## src/rtl/cpu_ctrl_pkg.sv

```systemverilog
// Shared definitions for the multicycle MIPS-subset control path.
//   - opcode / funct field constants
//   - ula32 operation codes driven on ula_selector
//   - select encodings for mux1..mux5 and mux13
//   - main controller state enum
//   - funct_can_overflow(): true for the R-type ops whose overflow traps
package cpu_ctrl_pkg;

    // IR[31:26]
    localparam logic [5:0] OP_RTYPE = 6'h00;
    localparam logic [5:0] OP_J     = 6'h02;
    localparam logic [5:0] OP_BEQ   = 6'h04;
    localparam logic [5:0] OP_BNE   = 6'h05;
    localparam logic [5:0] OP_ADDI  = 6'h08;
    localparam logic [5:0] OP_LW    = 6'h23;
    localparam logic [5:0] OP_SW    = 6'h2B;

    // IR[5:0] for R-type
    localparam logic [5:0] FN_ADD = 6'h20;
    localparam logic [5:0] FN_SUB = 6'h22;
    localparam logic [5:0] FN_AND = 6'h24;

    // ula32 operations
    localparam logic [2:0] ULA_LOAD = 3'b000;
    localparam logic [2:0] ULA_ADD  = 3'b001;
    localparam logic [2:0] ULA_SUB  = 3'b010;
    localparam logic [2:0] ULA_AND  = 3'b011;
    localparam logic [2:0] ULA_CMP  = 3'b111;

    // mux1: memory address
    localparam logic [2:0] M1_PC     = 3'd0;
    localparam logic [2:0] M1_ALUOUT = 3'd1;
    // mux2: register destination
    localparam logic [2:0] M2_RT = 3'd1;
    localparam logic [2:0] M2_RD = 3'd2;
    // mux3: register write data
    localparam logic [2:0] M3_MEM    = 3'd0;
    localparam logic [2:0] M3_ALUOUT = 3'd1;
    // mux4: ALU A operand
    localparam logic [2:0] M4_PC = 3'd0;
    localparam logic [2:0] M4_A  = 3'd1;
    // mux5: ALU B operand
    localparam logic [2:0] M5_B       = 3'd0;
    localparam logic [2:0] M5_IMM     = 3'd1;
    localparam logic [2:0] M5_IMM_SH2 = 3'd2;
    localparam logic [2:0] M5_FOUR    = 3'd3;
    // mux13: PC source
    localparam logic [2:0] M13_ALU    = 3'd0;
    localparam logic [2:0] M13_ALUOUT = 3'd1;
    localparam logic [2:0] M13_JUMP   = 3'd2;
    localparam logic [2:0] M13_EXC    = 3'd3;

    typedef enum logic [4:0] {
        S_RST,
        S_F0,
        S_F1,
        S_F2,
        S_DEC,
        S_EXR,
        S_WBR,
        S_EXI,
        S_WBI,
        S_ADR,
        S_RD0,
        S_RD1,
        S_LWB,
        S_SW,
        S_BR,
        S_J,
        S_EXC
    } state_t;

    // Only add and sub raise an overflow exception; and never does.
    function automatic logic funct_can_overflow(input logic [5:0] funct);
        return (funct == FN_ADD) || (funct == FN_SUB);
    endfunction

endpackage

```

## src/rtl/alu_funct_decode.sv

```systemverilog
// R-type funct decoder.
//   funct  in  6  IR[5:0]
//   ula_op out 3  ula32 operation for the funct (ULA_LOAD when undefined)
//   valid  out 1  funct is one of add/sub/and
module alu_funct_decode
    import cpu_ctrl_pkg::*;
(
    input  logic [5:0] funct,
    output logic [2:0] ula_op,
    output logic       valid
);

    always_comb begin
        ula_op = ULA_LOAD;
        valid  = 1'b0;
        case (funct)
            FN_ADD: begin
                ula_op = ULA_ADD;
                valid  = 1'b1;
            end
            FN_SUB: begin
                ula_op = ULA_SUB;
                valid  = 1'b1;
            end
            FN_AND: begin
                ula_op = ULA_AND;
                valid  = 1'b1;
            end
            default: ;
        endcase
    end

endmodule

```

## src/rtl/multicycle_ctrl.sv

```systemverilog
// Main control FSM of the multicycle MIPS-subset datapath.
// Sequences fetch, decode, execute, memory and writeback; outputs are decoded
// from state, except PC_w in BR (qualified by Igual), ALUOut_w in EXR
// (qualified by a valid funct) and the reset gating of every write enable.
// Ports:
//   clk, reset                        clock, synchronous active-high reset
//   opcode, funct                     IR[31:26], IR[5:0]
//   Overflow, Igual                   ula32 flags used in EXR/EXI/BR
//   Zero, Negativo, Maior, Menor      ula32 flags, not used
//   PC_w .. epc_w                     datapath write enables
//   ula_selector                      ALU operation
//   mux1_s..mux5_s, mux13_s           datapath mux selects
//   rst_out                           register-file reset strobe (state RST)
module multicycle_ctrl
    import cpu_ctrl_pkg::*;
#(
    parameter int MEM_WAIT = 1
) (
    input  logic       clk,
    input  logic       reset,
    input  logic [5:0] opcode,
    input  logic [5:0] funct,
    input  logic       Overflow,
    input  logic       Igual,
    input  logic       Zero,
    input  logic       Negativo,
    input  logic       Maior,
    input  logic       Menor,
    output logic       PC_w,
    output logic       memoria_w,
    output logic       IR_control,
    output logic       a_w,
    output logic       b_w,
    output logic       reg_w,
    output logic       ALUOut_w,
    output logic       epc_w,
    output logic [2:0] ula_selector,
    output logic [2:0] mux1_s,
    output logic [2:0] mux2_s,
    output logic [2:0] mux3_s,
    output logic [2:0] mux4_s,
    output logic [2:0] mux5_s,
    output logic [2:0] mux13_s,
    output logic       rst_out
);

    localparam int WAIT_W = (MEM_WAIT > 1) ? $clog2(MEM_WAIT) : 1;
    localparam logic [WAIT_W-1:0] WAIT_LAST = WAIT_W'((MEM_WAIT > 0) ? MEM_WAIT - 1 : 0);
    // With no wait cycles the F1/RD1 states are skipped entirely.
    localparam state_t AFTER_F0  = (MEM_WAIT > 0) ? S_F1  : S_F2;
    localparam state_t AFTER_RD0 = (MEM_WAIT > 0) ? S_RD1 : S_LWB;

    state_t            state;
    state_t            state_next;
    logic [WAIT_W-1:0] wait_cnt;
    logic              wait_last;
    logic [2:0]        funct_ula;
    logic              funct_valid;

    logic unused_flags;
    assign unused_flags = ^{Zero, Negativo, Maior, Menor};

    alu_funct_decode u_funct_decode (
        .funct  (funct),
        .ula_op (funct_ula),
        .valid  (funct_valid)
    );

    assign wait_last = (wait_cnt == WAIT_LAST);

    always_ff @(posedge clk) begin
        if (reset) begin
            state    <= S_RST;
            wait_cnt <= '0;
        end else begin
            state <= state_next;
            // Counts cycles spent in a memory wait state; cleared elsewhere.
            if ((state == S_F1 || state == S_RD1) && !wait_last)
                wait_cnt <= wait_cnt + WAIT_W'(1);
            else
                wait_cnt <= '0;
        end
    end

    always_comb begin
        state_next   = state;
        PC_w         = 1'b0;
        memoria_w    = 1'b0;
        IR_control   = 1'b0;
        a_w          = 1'b0;
        b_w          = 1'b0;
        reg_w        = 1'b0;
        ALUOut_w     = 1'b0;
        epc_w        = 1'b0;
        rst_out      = 1'b0;
        ula_selector = ULA_LOAD;
        mux1_s       = M1_PC;
        mux2_s       = 3'd0;
        mux3_s       = M3_MEM;
        mux4_s       = M4_PC;
        mux5_s       = M5_B;
        mux13_s      = M13_ALU;

        case (state)
            S_RST: begin
                rst_out    = 1'b1;
                state_next = S_F0;
            end
            S_F0: begin
                state_next = AFTER_F0;
            end
            S_F1: begin
                if (wait_last)
                    state_next = S_F2;
            end
            S_F2: begin
                IR_control   = 1'b1;
                mux5_s       = M5_FOUR;
                ula_selector = ULA_ADD;
                PC_w         = 1'b1;
                state_next   = S_DEC;
            end
            S_DEC: begin
                // A/B latch the register operands while ALUOut gets the
                // branch target, in case this turns out to be a branch.
                a_w          = 1'b1;
                b_w          = 1'b1;
                mux5_s       = M5_IMM_SH2;
                ula_selector = ULA_ADD;
                ALUOut_w     = 1'b1;
                case (opcode)
                    OP_RTYPE:     state_next = S_EXR;
                    OP_ADDI:      state_next = S_EXI;
                    OP_LW, OP_SW: state_next = S_ADR;
                    OP_BEQ, OP_BNE: state_next = S_BR;
                    OP_J:         state_next = S_J;
                    default:      state_next = S_EXC;
                endcase
            end
            S_EXR: begin
                mux4_s       = M4_A;
                ula_selector = funct_ula;
                ALUOut_w     = funct_valid;
                if (!funct_valid)
                    state_next = S_EXC;
                else if (Overflow && funct_can_overflow(funct))
                    state_next = S_EXC;
                else
                    state_next = S_WBR;
            end
            S_WBR: begin
                reg_w      = 1'b1;
                mux2_s     = M2_RD;
                mux3_s     = M3_ALUOUT;
                state_next = S_F0;
            end
            S_EXI: begin
                mux4_s       = M4_A;
                mux5_s       = M5_IMM;
                ula_selector = ULA_ADD;
                ALUOut_w     = 1'b1;
                state_next   = Overflow ? S_EXC : S_WBI;
            end
            S_WBI: begin
                reg_w      = 1'b1;
                mux2_s     = M2_RT;
                mux3_s     = M3_ALUOUT;
                state_next = S_F0;
            end
            S_ADR: begin
                mux4_s       = M4_A;
                mux5_s       = M5_IMM;
                ula_selector = ULA_ADD;
                ALUOut_w     = 1'b1;
                // Only lw and sw reach ADR.
                state_next   = (opcode == OP_LW) ? S_RD0 : S_SW;
            end
            S_RD0: begin
                mux1_s     = M1_ALUOUT;
                state_next = AFTER_RD0;
            end
            S_RD1: begin
                mux1_s = M1_ALUOUT;
                if (wait_last)
                    state_next = S_LWB;
            end
            S_LWB: begin
                mux1_s     = M1_ALUOUT;
                reg_w      = 1'b1;
                mux2_s     = M2_RT;
                mux3_s     = M3_MEM;
                state_next = S_F0;
            end
            S_SW: begin
                mux1_s     = M1_ALUOUT;
                memoria_w  = 1'b1;
                state_next = S_F0;
            end
            S_BR: begin
                mux4_s       = M4_A;
                ula_selector = ULA_CMP;
                mux13_s      = M13_ALUOUT;
                PC_w         = (opcode == OP_BEQ) ? Igual : ~Igual;
                state_next   = S_F0;
            end
            S_J: begin
                mux13_s    = M13_JUMP;
                PC_w       = 1'b1;
                state_next = S_F0;
            end
            S_EXC: begin
                // PC already holds PC+4, so PC-4 rewinds to the faulting
                // instruction for EPC.
                mux5_s       = M5_FOUR;
                ula_selector = ULA_SUB;
                epc_w        = 1'b1;
                mux13_s      = M13_EXC;
                PC_w         = 1'b1;
                state_next   = S_F0;
            end
            default: begin
                state_next = S_RST;
            end
        endcase

        // Reset must never let a half-finished instruction commit anything.
        if (reset) begin
            PC_w       = 1'b0;
            memoria_w  = 1'b0;
            IR_control = 1'b0;
            a_w        = 1'b0;
            b_w        = 1'b0;
            reg_w      = 1'b0;
            ALUOut_w   = 1'b0;
            epc_w      = 1'b0;
        end
    end

endmodule

```

## config.mk

```make
export PLATFORM = ihp-sg13g2
export DESIGN_NAME = multicycle_ctrl
export DESIGN_NICKNAME = d
export VERILOG_FILES = /design/src/rtl/cpu_ctrl_pkg.sv /design/src/rtl/alu_funct_decode.sv /design/src/rtl/multicycle_ctrl.sv
export SDC_FILE = /design/constraint.sdc
export NUM_CORES = 1
export LEC_CHECK = 0
export BUFFER_PORTS_ARGS = -buffer_cell sg13g2_buf_2
export CAP_MARGIN = 20
export CORE_AREA = 20 20 108 111
export DETAILED_ROUTE_END_ITERATION = 16
export DIE_AREA = 0 0 128 131
export GPL_TIMING_DRIVEN = 0
export PLACE_DENSITY = 0.54
export SETUP_SLACK_MARGIN = 0.2
export SYNTH_ARGS = -nofsm -noshare
export SYNTH_HDL_FRONTEND = slang
export SYNTH_SLANG_ARGS = --single-unit
```

## constraint.sdc

```tcl
create_clock -name clk -period 0.9 [get_ports clk]
set_input_delay 0.045 -clock clk [delete_from_list [all_inputs] [get_ports clk]]
set_output_delay 0.045 -clock clk [all_outputs]
set_load 0.005 [all_outputs]
```

# Word level (Yosys, flattened, before mapping)
# Index checks and enable logic that the tools add are counted.
# word_totals
inputBits	20
mem_bits_ro	0
latchBits	0
ff_bits	6
ramBits	0
output_inout_bits	30
memories	0
# classes
div	0
muxes	33
add_sub_neg	1
bitwise	2
mul	0
n_eq_ne	27
shift	0
order_cmp	0
reduce_logical	22
# ops
op	count
case mux 5 bit (10 select lines)	1
equality test 5 x 4 -> 1 bit, second input constant	8
equality test 6 bit, second input constant	5
two-way mux 5 bit	5
case mux 5 bit (5 select lines)	1
equality test 5 x 3 -> 1 bit, second input constant	4
two-way mux 1 bit	18
case mux 2 bit (3 select lines)	3
OR reduction 2 bit	7
equality test 6 x 3 -> 1 bit, second input constant	2
case mux 3 bit (4 select lines)	1
OR reduction 3 bit	4
OR reduction 4 bit	3
equality test 5 x 2 -> 1 bit, second input constant	2
OR reduction 8 bit	1
equality test 6 x 2 -> 1 bit, second input constant	1
equality test 6 x 4 -> 1 bit, second input constant	1
zero test 6 bit	1
equality test 5 x 1 -> 1 bit, second input constant	1
equality test 5 bit, second input constant	1
zero test 5 bit	1
!= test 2 bit, second input constant	2
case mux 1 bit (2 select lines)	2
case mux 2 bit (2 select lines)	1
6 further kinds	9

# Depth between registers and ports, before layout
# Gate-level depths: netlist of run 1.
# logic_depth
ltp_word	6
ltp_mapped	6

# Modules after synthesis
# A second synthesis of run 1 with hierarchy kept.
# unflattened
cells_unflattened	181
hier_area_um2	1952.0
# by_module_without_submodules
module	area_each_um2	cells_each	seq_area_each_um2	instances
multicycle_ctrl	1834.1	173	293.9	1
alu_funct_decode	117.9	8	0.0	1

# Worst setup path after synthesis of run 1
# OpenSTA, ideal clock, no wires.
# synth_timing
path_kind	reg-to-reg
start	register state[1]
end	register state[3]
t_arrival_ns	0.715
path_stages_with_launch	7
path_buffers	1
synth_period_minus_slack_ns	0.839
setup_ns	0.124
slack_ns	0.061
path_cell_list	dfrbpq_1 buf_8 nor2b_1 nand2_2 nor3_1 nor2_1 a21oi_1
# synth_between
elab_chain_len	3
elab_cells_between_ends	22
classes_between	eq/ne: 18; mux: 1; reduce/logical: 3
# synth_lines
item	line_no	source
start, declared	multicycle_ctrl.sv:53	state_t state;
start signal, assigned	multicycle_ctrl.sv:76	state <= state_next;
equality test 5 bit, or another cell as far along	multicycle_ctrl.sv:104	case (state)
OR reduction 8 bit (no source line) / != test 2 bit (equally long branches)	n/a	
case mux 5 bit (10 select lines) / AND reduction 2 bit (equally long branches)	n/a	
# Parallel ways exist; a longest one is shown, timed or not.
# A chain may end at the register's enable or synchronous reset.

# Worst setup path after layout of run 1
# layout_timing
start	register state[2]
end	output ALUOut_w
# layout_between
elab_chain_len	4
elab_cells_between_ends	7
classes_between	eq/ne: 4; mux: 2; reduce/logical: 1
# layout_lines
item	line_no	source
equality test 5 x 3 -> 1 bit / equality test 5 x 4 -> 1 bit (equally long branches)	multicycle_ctrl.sv:104	
OR reduction 3 bit (no source line)	n/a	
case mux 1 bit (2 select lines) (*)	multicycle_ctrl.sv:104	
two-way mux 1 bit (*)	multicycle_ctrl.sv:227	if (reset) begin
end, declared	multicycle_ctrl.sv:35	output logic ALUOut_w,
# Every way passes the cells marked *; elsewhere a longest branch is shown, timed or not.

==> metrics.md, run 1 <==
| Metric | Value |
|---|---|
| Fin. Hold Viols | `0` |
| Tap cells | `0` |
| Final Routed Wirelength | `5780 um` |
| Final HPWL DP | `4570 um` |
| Slowest-stage cell, CP | `dfrbpq_1` |
| DR vias | `1385` |
| Antenna violations before repair | `0` |
| Max-fanout violation count | `0` |
| R2r setup slk | `-0.19 ns` |
| Vias per cell | `5.39` |
| Die area | `16800 um2` |
| Clock Path Buffers | `2` |
| Hold depth | `4` |
| Core ar. | `7640 um2` |
| Yosys top cell by area | `dfrbpq_1` |
| CTS buffer count | `3` |
| Worst-Margin Slew | `0.184 ns` |
| Status | `finished, violations left` |
| RR Startpoint | `state[2]` |
| Setup TNS | `-3.79 ns` |
| Worst slew margin | `0.927` |
| TritonRoute pass-1 iters | `4` |
| Starting density of the core | `0.245` |
| CTS sink cnt | `6` |
| Clock slew at reported path FFs | `0.03 ns` |
| Synth Area per Inst | `11.2 um2` |
| Cells along the critical path | `buf_8 > buf_16 > nor2b_2 > nand4_1 > nand2b_1 > o21ai_1 > buf_2` |
| Fmax | `876 MHz` |
| Mux contribution to synthesized area | `0.0194` |
| Yosys reg bits | `6` |
| Area contributors post-synth | `dfrbpq_1 (16%), nor2_1 (8.2%), a21oi_1 (7.3%), nand2b_1 (5.3%), buf_8 (5.0%)` |
| CP Max Fanout | `5` |
| Diode count | `0` |
| Number of port buffers | `36` |
| Hold Path End | `state[3]` |
| First-pass GRT wire length | `9100 um` |
| Ratio of cells with drive above 1 in the final layout | `0.377` |
| Grt ovf | `0` |
| Layout Skew | `0.000758 ns` |
| Unrepaired setup endpoints after global routing | `yes` |
| Tcrit/Tclk final | `1.27` |
| 1st-iter DRT viols | `68` |
| Metal3 Wirelength | `2390 um` |
| Yosys top cell area share | `0.157` |
| Post-synthesis simple-gate area fraction | `0.436` |
| Crit end category | `output port` |
| Setup-failing EPs final | `25` |
| FF+latch area | `298 um2` |
| Synth unique cells | `32` |
| PnR worst setup slack | `-0.241 ns` |
| Post-synthesis share of cell area spent on xor and xnor gates | `0.0388` |
| Reg2Reg Depth | `9` |
| Wl on Metal2 | `3270 um` |
| Rows | `23` |
| WP data arrival | `1.10 ns` |
| Vias in the first global route | `1456` |
| PD cells | `800 nW/um2` |
| Avg WL per Cell | `22.5 um` |
| Minimum clock period | `1.14 ns` |
| Worst-Skew Late Latency | `0.16 ns` |
| Post-Synthesis Cell Area | `1870 um2` |
| WP data required | `0.85 ns` |
| Top-count cell post-synth | `nor2_1` |
| Post-synth top flop | `dfrbpq_1` |
| # fillers | `515` |
| Total power | `2.47 mW` |
| Max Transition Viols Final | `0` |
| Cells after Synth | `167` |
| Footprint of the multi-input gates | `1400 um2` |
| Worst hold path class | `primary input to flop` |
| Max Cap Viol | `0` |
| Failing checks | `setup timing` |
| Crit path kind | `flop to output port` |
| CTS Root Cell | `buf_4` |
| Total track usage | `0.0468` |
| Die Y | `131 um` |
| Antenna viol nets, final | `0` |
| Die X | `128 um` |
| Final layout net count | `279` |
| Worst r2r dst | `state[2]` |
| H-tree Lvls | `1` |
| Layout Area Growth over Synthesis | `65.0%` |
| Leak | `306 nW` |
| Detailed-route DRC error count | `0` |
| Largest family of logic cells by synthesized area | `simple AND/OR/NAND/NOR gates` |
| Warnings, synthesis | `1` |
| Post-synthesis compound-gate area fraction | `0.199` |
| Final estimated routing congestion in global placement | `0.508` |
| I/O pin total | `50` |
| Startpoint Class | `flop` |
| Highest metal used | `Metal4` |
| Slowest stage delay, CP | `0.19 ns` |
| Metal4 routed WL | `124 um` |
| Top cells by count, synth | `nor2_1 (21), a21oi_1 (15), nand2_1 (13)` |
| Largest net degree at the start of global routing | `9` |
| Hold path startpoint | `opcode[4]` |
| Register area share after synthesis | `0.157` |
| VDD IR max | `0.00335 V` |
| CTS tree | `built` |
-- where the power goes --
part           internal [mW]  total, mW  switching (mW)
combinational           1.03       1.81           0.779
sequential             0.444      0.472          0.0279
clock                  0.121      0.181          0.0598
-- critical path, delay by kind of cell (launching register included) --
| kind | cells | cell delay [ns] |
|---|---|---|
| DFF | 1 | 0.19 |
| buffers and inverters | 3 | 0.23 |
| and+or+nand+nor | 3 | 0.47 |
| AOI/OAI and AO/OA | 1 | 0.04 |
-- sequential cells by signal (all words and copies together), names as in the netlist --
| name | flops |
|---|---|
| wait_cnt | 1 |
| state | 5 |
-- worst max-delay path by stage --
stage	end	from	slack, ns
3_3_place_gp	state[2]	state[2]	-0.12
5_1_grt	ALUOut_w	state[2]	-0.32
6_report	ALUOut_w	state[2]	-0.24
3_5_place_dp	state[4]	state[1]	-0.37
2_1_floorplan	state[2]	state[2]	0.10
4_1_cts	ALUOut_w	state[2]	-0.26
-- kinds of logic after synthesis --
kind of cell           after synthesis
AND/OR/NAND/NOR                     90
AO/OA/AOI/OAI                       37
buffers and inverters               25
flip-flops                           6
XOR/XNOR                             5
multiplexers                         2
other                                2
-- per-layer routing --
metal,vias to the layer above,GRT usage
Metal5,-,0
Metal4,0,0
Metal3,32,0.0726
Metal2,606,0.119
Metal1,747,-
-- through the flow --
stage	hold slack, ns	util	setup WS (ns)	area (um2)	instances
2_1_floorplan	0.117	-	0.103	2010	181
3_3_place_gp	0.289	0.306	-0.116	2340	217
3_5_place_dp	0.290	0.315	-0.372	2400	226
4_1_cts	0.163	0.376	-0.257	2870	250
5_1_grt	0.187	0.404	-0.319	3080	257
6_report	0.161	0.404	-0.241	3080	257
-- timing repair --
item | CTS | global route
endpoints found under the hold margin | 0 | 0
endpoints found under the setup margin | 26 | 26
setup buffers | 21 | 7
hold buffers | 0 | 0
pin swaps | 15 | 11
cloned | 0 | 0
gates resized for setup | 41 | 20
-- placed cells by master (no fill, tap or decap), drive strengths merged --
cell type	synthesis	final
or2	5	5
and2	3	3
xnor2	4	4
nand2	15	15
buf	21	97
mux2	2	2
and3	1	1
tielo	1	10
a21o	4	4
nor4	7	7
tiehi	1	6
nand3	6	6
a221oi	2	2
inv	4	4
xor2	1	1
o21ai	10	10
nor2	21	21
a21oi	15	15
a22oi	6	6
nand2b	11	11
nor2b	5	5
nand4	4	4
nor3	9	9
or3	3	3
dfrbpq	6	6
-- layout make-up --
cell class | count | share of cell area
clock buffer | 3 | 0.0141
sequential | 6 | 0.0965
multi-input combinational | 134 | 0.454
inverter | 4 | 0.00765
tie | 16 | 0.0377
timing repair buffer | 73 | 0.291
buffer | 21 | 0.0989
No activity file was read; power rests on OpenSTA's default activity.
==> run 2: changes to the inputs <==
PLACE_DENSITY = 0.5   (was 0.54)
==> run 2 against run 1 <==
  * Critical path depth is 3 higher
  * The run still ends with setup timing unresolved
  * Via count is 3.2% higher
  * Final cell count stayed put
  * Non-clock buffer count stayed put
  * Routed wire length is 9.4% higher
  * Clock skew is 0.0021 ns higher
  * Combinational power hardly changed
  * Register-to-register slack worse by 0.03 ns
  * Sequential share of layout area is 0.17 points lower
  * Clock power hardly changed
  * Power is 1.2% higher
  * Largest cell class unchanged
  * Global-route usage is 0.37 points higher
==> metrics.md, run 2 (synthesis gave the netlist of run 1 again) <==
| Metric | Value |
|---|---|
| Status | `finished, violations left (unchanged)` |
| Failing checks | `setup timing (unchanged)` |
| DR vias | `1430 (was 1385)` |
| CTS Root Cell | `buf_4 (unchanged)` |
| Worst r2r dst | `state[0] (was state[2])` |
| Total power | `2.49 mW (was 2.47 mW)` |
| Worst-Skew Late Latency | `0.16 ns (about the same)` |
| CTS buffer count | `3 (unchanged)` |
| 1st-iter DRT viols | `159 (was 68)` |
| Number of port buffers | `36 (unchanged)` |
| Max-fanout violation count | `0 (unchanged)` |
| PD cells | `795 nW/um2 (was 800 nW/um2)` |
| Tap cells | `0 (unchanged)` |
| Max Transition Viols Final | `0 (unchanged)` |
| Vias per cell | `5.56 (was 5.39)` |
| Biggest register | `state (unchanged)` |
| Starting density of the core | `0.245 (unchanged)` |
| CP Max Fanout | `5 (unchanged)` |
| Crit end category | `output port (unchanged)` |
| Reg2Reg Depth | `9 (unchanged)` |
| Largest register FFs | `5 (unchanged)` |
| Tcrit/Tclk final | `1.35 (was 1.27)` |
| Area of placed instances | `2400 um2 (unchanged)` |
| Core ar. | `7640 um2 (unchanged)` |
| Rows | `23 (unchanged)` |
| Antenna violations before repair | `0 (unchanged)` |
| Minimum clock period | `1.21 ns (was 1.14 ns)` |
| H-tree Lvls | `1 (unchanged)` |
| Diode count | `0 (unchanged)` |
| Highest-count cells in the layout ignoring fill and taps | `buf_2 (39), buf_1 (34), nor2_1 (11), a21oi_1 (11) (was buf_2 (43), buf_1 (31), nor2_1 (12), a21oi_1 (11))` |
| Hold path startpoint | `opcode[4] (unchanged)` |
| I/O pin total | `50 (unchanged)` |
| Final layout net count | `279 (unchanged)` |
| Largest net degree at the start of global routing | `9 (unchanged)` |
| TritonRoute pass-1 iters | `4 (unchanged)` |
| CTS sink cnt | `6 (unchanged)` |
| VDD IR max | `0.00839 V (was 0.00335 V)` |
| Worst hold path class | `primary input to flop (unchanged)` |
| Fin cells | `257 (unchanged)` |
| Layout Skew | `0.00289 ns (was 0.000758 ns)` |
| Worst-Margin Slew | `0.195 ns (was 0.184 ns)` |
| Most common cell after layout, fill and taps aside | `buf_2 (unchanged)` |
| Cell Count Post-Placement | `226 (unchanged)` |
| Critical Path Sink | `PC_w (was ALUOut_w)` |
| Final Routed Wirelength | `6320 um (was 5780 um)` |
| Clock slew at reported path FFs | `0.03 ns (about the same)` |
| Fin. Hold Viols | `0 (unchanged)` |
| Finished Cell Area | `3140 um2 (was 3080 um2)` |
| Max Cap Viol | `0 (unchanged)` |
| Die X | `128 um (unchanged)` |
| Antenna viol nets, final | `0 (unchanged)` |
| Total track usage | `0.0505 (was 0.0468)` |
| FF+latch area | `298 um2 (unchanged)` |
| Vias in the first global route | `1442 (was 1456)` |
| Crit path kind | `flop to output port (unchanged)` |
| Leak | `306 nW (about the same)` |
| Final HPWL DP | `4700 um (was 4570 um)` |
| WP data arrival | `1.17 ns (was 1.10 ns)` |
| Die Y | `131 um (unchanged)` |
| Footprint of the multi-input gates | `1410 um2 (was 1400 um2)` |
| Layout Area Growth over Synthesis | `68.0% (was 65.0%)` |
| Critical path origin | `state[2] (unchanged)` |
| Fmax | `826 MHz (was 876 MHz)` |
| PnR worst setup slack | `-0.311 ns (was -0.241 ns)` |
| WP data required | `0.85 ns (about the same)` |
| Ratio of cells with drive above 1 in the final layout | `0.374 (was 0.377)` |
| Startpoint Class | `flop (unchanged)` |
| Die area | `16800 um2 (unchanged)` |
| # fillers | `504 (was 515)` |
| Worst slew margin | `0.922 (was 0.927)` |
| Final estimated routing congestion in global placement | `0.510 (was 0.508)` |
| RR Startpoint | `state[2] (unchanged)` |
| R2r setup slk | `-0.22 ns (was -0.19 ns)` |
| Detailed-route DRC error count | `0 (unchanged)` |
| Clock Path Buffers | `2 (unchanged)` |
| Largest registers | `state x5, wait_cnt x1 (unchanged)` |
| CTS tree | `built (unchanged)` |
| Unrepaired setup endpoints after global routing | `yes (unchanged)` |
| Setup-failing EPs final | `25 (unchanged)` |
| Avg WL per Cell | `24.6 um (was 22.5 um)` |
| First-pass GRT wire length | `9600 um (was 9100 um)` |
| Grt ovf | `0 (unchanged)` |
run 2: cell types whose count changed in the layout (fill, tap and decap cells not counted), moves of 2 or more:
cell | before | now
buf_2 | 43 | 39
buf_16 | 7 | 9
buf_8 | 9 | 7
buf_1 | 31 | 34
run 2: how the worst min path moves through the flow:
stage / end / slack [ns] / cells after the start
after floorplan: a_w / 0.12 / 1
after global placement: a_w / 0.29 / 3
after detailed placement: a_w / 0.29 / 3
after CTS: state[3] / 0.16 / 4
after global routing: state[3] / 0.18 / 4
final: state[3] / 0.16 / 4
run 2: report_power, final:
| part | switching [mW] | internal [mW] | total [mW] |
|---|---|---|---|
| sequential | 0.0259 | 0.444 | 0.470 |
| combinational | 0.811 | 1.03 | 1.84 |
| clock | 0.0603 | 0.121 | 0.182 |
run 2: routing by layer:
metal / up-vias / global-route usage / wire, um / share of wire
Metal5: - / 0 / 0 / 0
Metal4: 0 / 0 / 193 / 0.031
Metal3: 51 / 0.0735 / 2570 / 0.41
Metal1: 742 / - / - / -
Metal2: 637 / 0.135 / 3560 / 0.56
run 2: cell type report:
class                      count  area share
multi-input combinational    134       0.450
timing repair buffer          73       0.291
buffer                        21       0.106
sequential                     6      0.0948
tie                           16      0.0370
clock buffer                   3      0.0139
inverter                       4     0.00751
run 2: repair_timing:
item                                    in CTS  in global routing
setup buffers                               21                  7
hold buffers                                 0                  0
gates resized for setup                     44                 19
pin swaps                                    9                 14
endpoints found under the setup margin      26                 26
hold endpoints to repair                     0                  0
run 2: per-stage QoR:
stage	hold WS [ns]	setup TNS, ns	setup WS (ns)	util
after floorplan	0.117	0	0.103	-
after global placement	0.286	-0.579	-0.147	0.306
after detailed placement	0.291	-4.61	-0.381	0.315
after CTS	0.156	-3.87	-0.254	0.378
after global routing	0.180	-6.20	-0.374	0.411
final	0.157	-4.65	-0.311	0.411
run 2: worst max-delay path: stages (launching register included):
cell      delay (ns)
dfrbpq_1        0.18
buf_8           0.08
buf_16          0.07
buf_2           0.09
buf_16          0.08
nand2_2         0.04
buf_4           0.10
a21oi_1         0.07
a221oi_1        0.13
nor2_1          0.08
buf_2           0.08
==> run 3: changes to the inputs <==
CORE_AREA = 20 20 83 86   (was 20 20 108 111)
DIE_AREA = 0 0 103 106   (was 0 0 128 131)
GPL_ROUTABILITY_DRIVEN = 0   (was not set)
PLACE_DENSITY = 0.83   (was 0.5)
==> run 3 against run 2 <==
  * The flow still finishes with violations (setup timing)
  * Global-route usage is 2.3 points higher
  * Fmax fell by 5.2%
  * Final area up 5.0%
  * Combinational power is 10% higher
  * Worst setup slack got worse by 0.066 ns
  * Clock skew increased by 0.012 ns
  * Final cell count is 4.7% higher
  * Clock power decreased by 15%
  * Worst hold slack improved by 0.016 ns
  * Critical path depth down 2
  * Register-to-register slack got worse by 0.09 ns
  * Critical endpoint is now ALUOut_w
==> metrics.md, run 3 (synthesis gave the netlist of run 1 again) <==
| Metric | Value |
|---|---|
| Status | `finished, violations left (unchanged)` |
| Failing checks | `setup timing (unchanged)` |
| Worst-Margin Slew | `0.207 ns (was 0.195 ns)` |
| Clock slew at reported path FFs | `0.06 ns (was 0.03 ns)` |
| Final layout net count | `290 (was 279)` |
| Metal4 routed WL | `1210 um (was 193 um)` |
| WP data required | `0.85 ns (about the same)` |
| Largest registers | `state x5, wait_cnt x1 (unchanged)` |
| CTS tree | `built (unchanged)` |
| CP Max Fanout | `5 (unchanged)` |
| Fin. Hold Viols | `0 (unchanged)` |
| Antenna violations before repair | `0 (unchanged)` |
| Number of port buffers | `36 (unchanged)` |
| Wl on Metal2 | `3870 um (was 3560 um)` |
| Fmax | `783 MHz (was 826 MHz)` |
| Finished Cell Area | `3300 um2 (was 3140 um2)` |
| PD cells | `805 nW/um2 (was 795 nW/um2)` |
| NetSw | `1.09 mW (was 0.897 mW)` |
| Metal3 Wirelength | `2960 um (was 2570 um)` |
| RR Startpoint | `state[2] (unchanged)` |
| Die area | `10900 um2 (was 16800 um2)` |
| H-tree Lvls | `1 (unchanged)` |
| Worst-Skew Late Latency | `0.16 ns (about the same)` |
| CTS buffer count | `3 (unchanged)` |
| Worst r2r dst | `state[1] (was state[0])` |
| Setup-failing EPs final | `25 (unchanged)` |
| Area of placed instances | `2400 um2 (unchanged)` |
| Reg power frac | `0.177 (was 0.188)` |
| Switch share | `0.409 (was 0.360)` |
| Crit end category | `output port (unchanged)` |
| Starting density of the core | `0.495 (was 0.245)` |
| Highest-count cells in the layout ignoring fill and taps | `buf_2 (48), buf_1 (38), buf_8 (12), nor2_2 (11) (was buf_2 (39), buf_1 (34), nor2_1 (11), a21oi_1 (11))` |
| Core ar. | `3770 um2 (was 7640 um2)` |
| Die Y | `106 um (was 131 um)` |
| Max-fanout violation count | `0 (unchanged)` |
| Comb pwr share | `0.765 (was 0.739)` |
| Max Cap Viol | `0 (unchanged)` |
| Crit path kind | `flop to output port (unchanged)` |
| Reg2Reg Depth | `9 (unchanged)` |
| TritonRoute pass-1 iters | `5 (was 4)` |
| Avg WL per Cell | `30.1 um (was 24.6 um)` |
| Worst slew margin | `0.917 (was 0.922)` |
| Die X | `103 um (was 128 um)` |
| # hold bufs at CTS | `0 (unchanged)` |
| Leak | `74.8 nW (was 306 nW)` |
| Grt ovf | `0 (unchanged)` |
| Antenna viol nets, final | `0 (unchanged)` |
| Hold depth | `4 (unchanged)` |
| CTS Root Cell | `buf_2 (was buf_4)` |
| Hold path startpoint | `Overflow (was opcode[4])` |
| Tap cells | `0 (unchanged)` |
| Biggest register | `state (unchanged)` |
| Largest register FFs | `5 (unchanged)` |
| Largest net degree at the start of global routing | `9 (unchanged)` |
| Minimum clock period | `1.28 ns (was 1.21 ns)` |
| PnR worst setup slack | `-0.377 ns (was -0.311 ns)` |
| Clock Power Share | `0.058 (was 0.073)` |
| Unrepaired setup endpoints after global routing | `yes (unchanged)` |
| Clock Path Buffers | `2 (unchanged)` |
| Total internal power | `1.57 mW (was 1.60 mW)` |
| I/O pin total | `50 (unchanged)` |
| Final HPWL DP | `4310 um (was 4700 um)` |
| WP data arrival | `1.23 ns (was 1.17 ns)` |
| First-pass GRT wire length | `9170 um (was 9600 um)` |
| DR vias | `1789 (was 1430)` |
| Layout Skew | `0.0148 ns (was 0.00289 ns)` |
| R2r setup slk | `-0.31 ns (was -0.22 ns)` |
| Detailed-route DRC error count | `0 (unchanged)` |
| Layout Area Growth over Synthesis | `76.4% (was 68.0%)` |
| 1st-iter DRT viols | `337 (was 159)` |
| Rows | `16 (was 23)` |
| Ratio of cells with drive above 1 in the final layout | `0.431 (was 0.374)` |
| Worst hold path class | `primary input to flop (unchanged)` |
| Hold Path End | `state[3] (unchanged)` |
| Startpoint Class | `flop (unchanged)` |
| Vias per cell | `6.65 (was 5.56)` |
| Total track usage | `0.0735 (was 0.0505)` |
| VDD IR max | `0.00873 V (was 0.00839 V)` |
| Diode count | `0 (unchanged)` |
| Tcrit/Tclk final | `1.42 (was 1.35)` |
| Total power | `2.65 mW (was 2.49 mW)` |
| CTS sink cnt | `6 (unchanged)` |
| Vias in the first global route | `1441 (was 1442)` |
| Most common cell after layout, fill and taps aside | `buf_2 (unchanged)` |
| Max Transition Viols Final | `0 (unchanged)` |
| Final Routed Wirelength | `8090 um (was 6320 um)` |
## run 3: cell count changes in the layout (fill, tap and decap cells not counted), sizes merged
cell,before,now
buf,97,109
## run 3: worst max-delay path, stage by stage (launching register included)
cell	delay, ns
dfrbpq_2	0.20
buf_8	0.07
buf_16	0.06
nor2b_2	0.19
nand2_2	0.10
nand2b_1	0.09
a22oi_1	0.11
o21ai_1	0.12
buf_2	0.11
## run 3: area by class of cell
type / count / area, um2
Buffer: 21 / 296
Clock buffer: 4 / 34.5
Fill cell: 103 / 477
Inverter: 4 / 25.4
Multi-Input combinational cell: 134 / 1490
Sequential cell: 6 / 299
Tie cell: 16 / 116
Timing Repair Buffer: 84 / 1040
## run 3: per-stage QoR
step           cells   util  hold slack (ns)  TNS [ns]  worst slack, ns
2_1_floorplan    181      -            0.117         0            0.103
3_3_place_gp     217  0.619            0.278    -0.155          -0.0613
3_5_place_dp     226  0.637            0.280     -3.20           -0.310
4_1_cts          253  0.773            0.154     -3.93           -0.264
5_1_grt          269  0.874            0.175     -6.50           -0.408
6_report         269  0.874            0.174     -5.56           -0.377
## run 3: timing repair
action                     in CTS  in global routing
gates resized for setup        44                 38
pin swaps                      19                 24
setup endpoints to repair      26                 26
setup buffers                  23                 16
## run 3: routing by layer
layer   vias to the layer above  share of wire  global-route usage
Metal1                      762              -                   -
Metal2                      824           0.48               0.210
Metal3                      191           0.37              0.0994
Metal4                       12           0.15             0.00184
Metal5                        -         0.0067                   0
## run 3: worst max-delay path by stage
stage,startpoint,end,slack [ns],cells past startpoint
6_report,state[2],ALUOut_w,-0.38,8
5_1_grt,state[2],ALUOut_w,-0.41,8
4_1_cts,state[2],ALUOut_w,-0.26,7
3_5_place_dp,state[2],state[3],-0.31,8
3_3_place_gp,state[2],state[2],-0.06,6
2_1_floorplan,state[2],state[2],0.10,6
## run 3: power by group through the flow
stage	Sequential [mW]	Combinational [mW]	Clock (mW)
CTS	0.464	1.53	0.137
detailed placement	0.474	1.14	0
global placement	0.473	1.07	0
finish	0.470	2.03	0.154
global route	0.475	2.12	0.159
floorplan	0.470	0.799	0
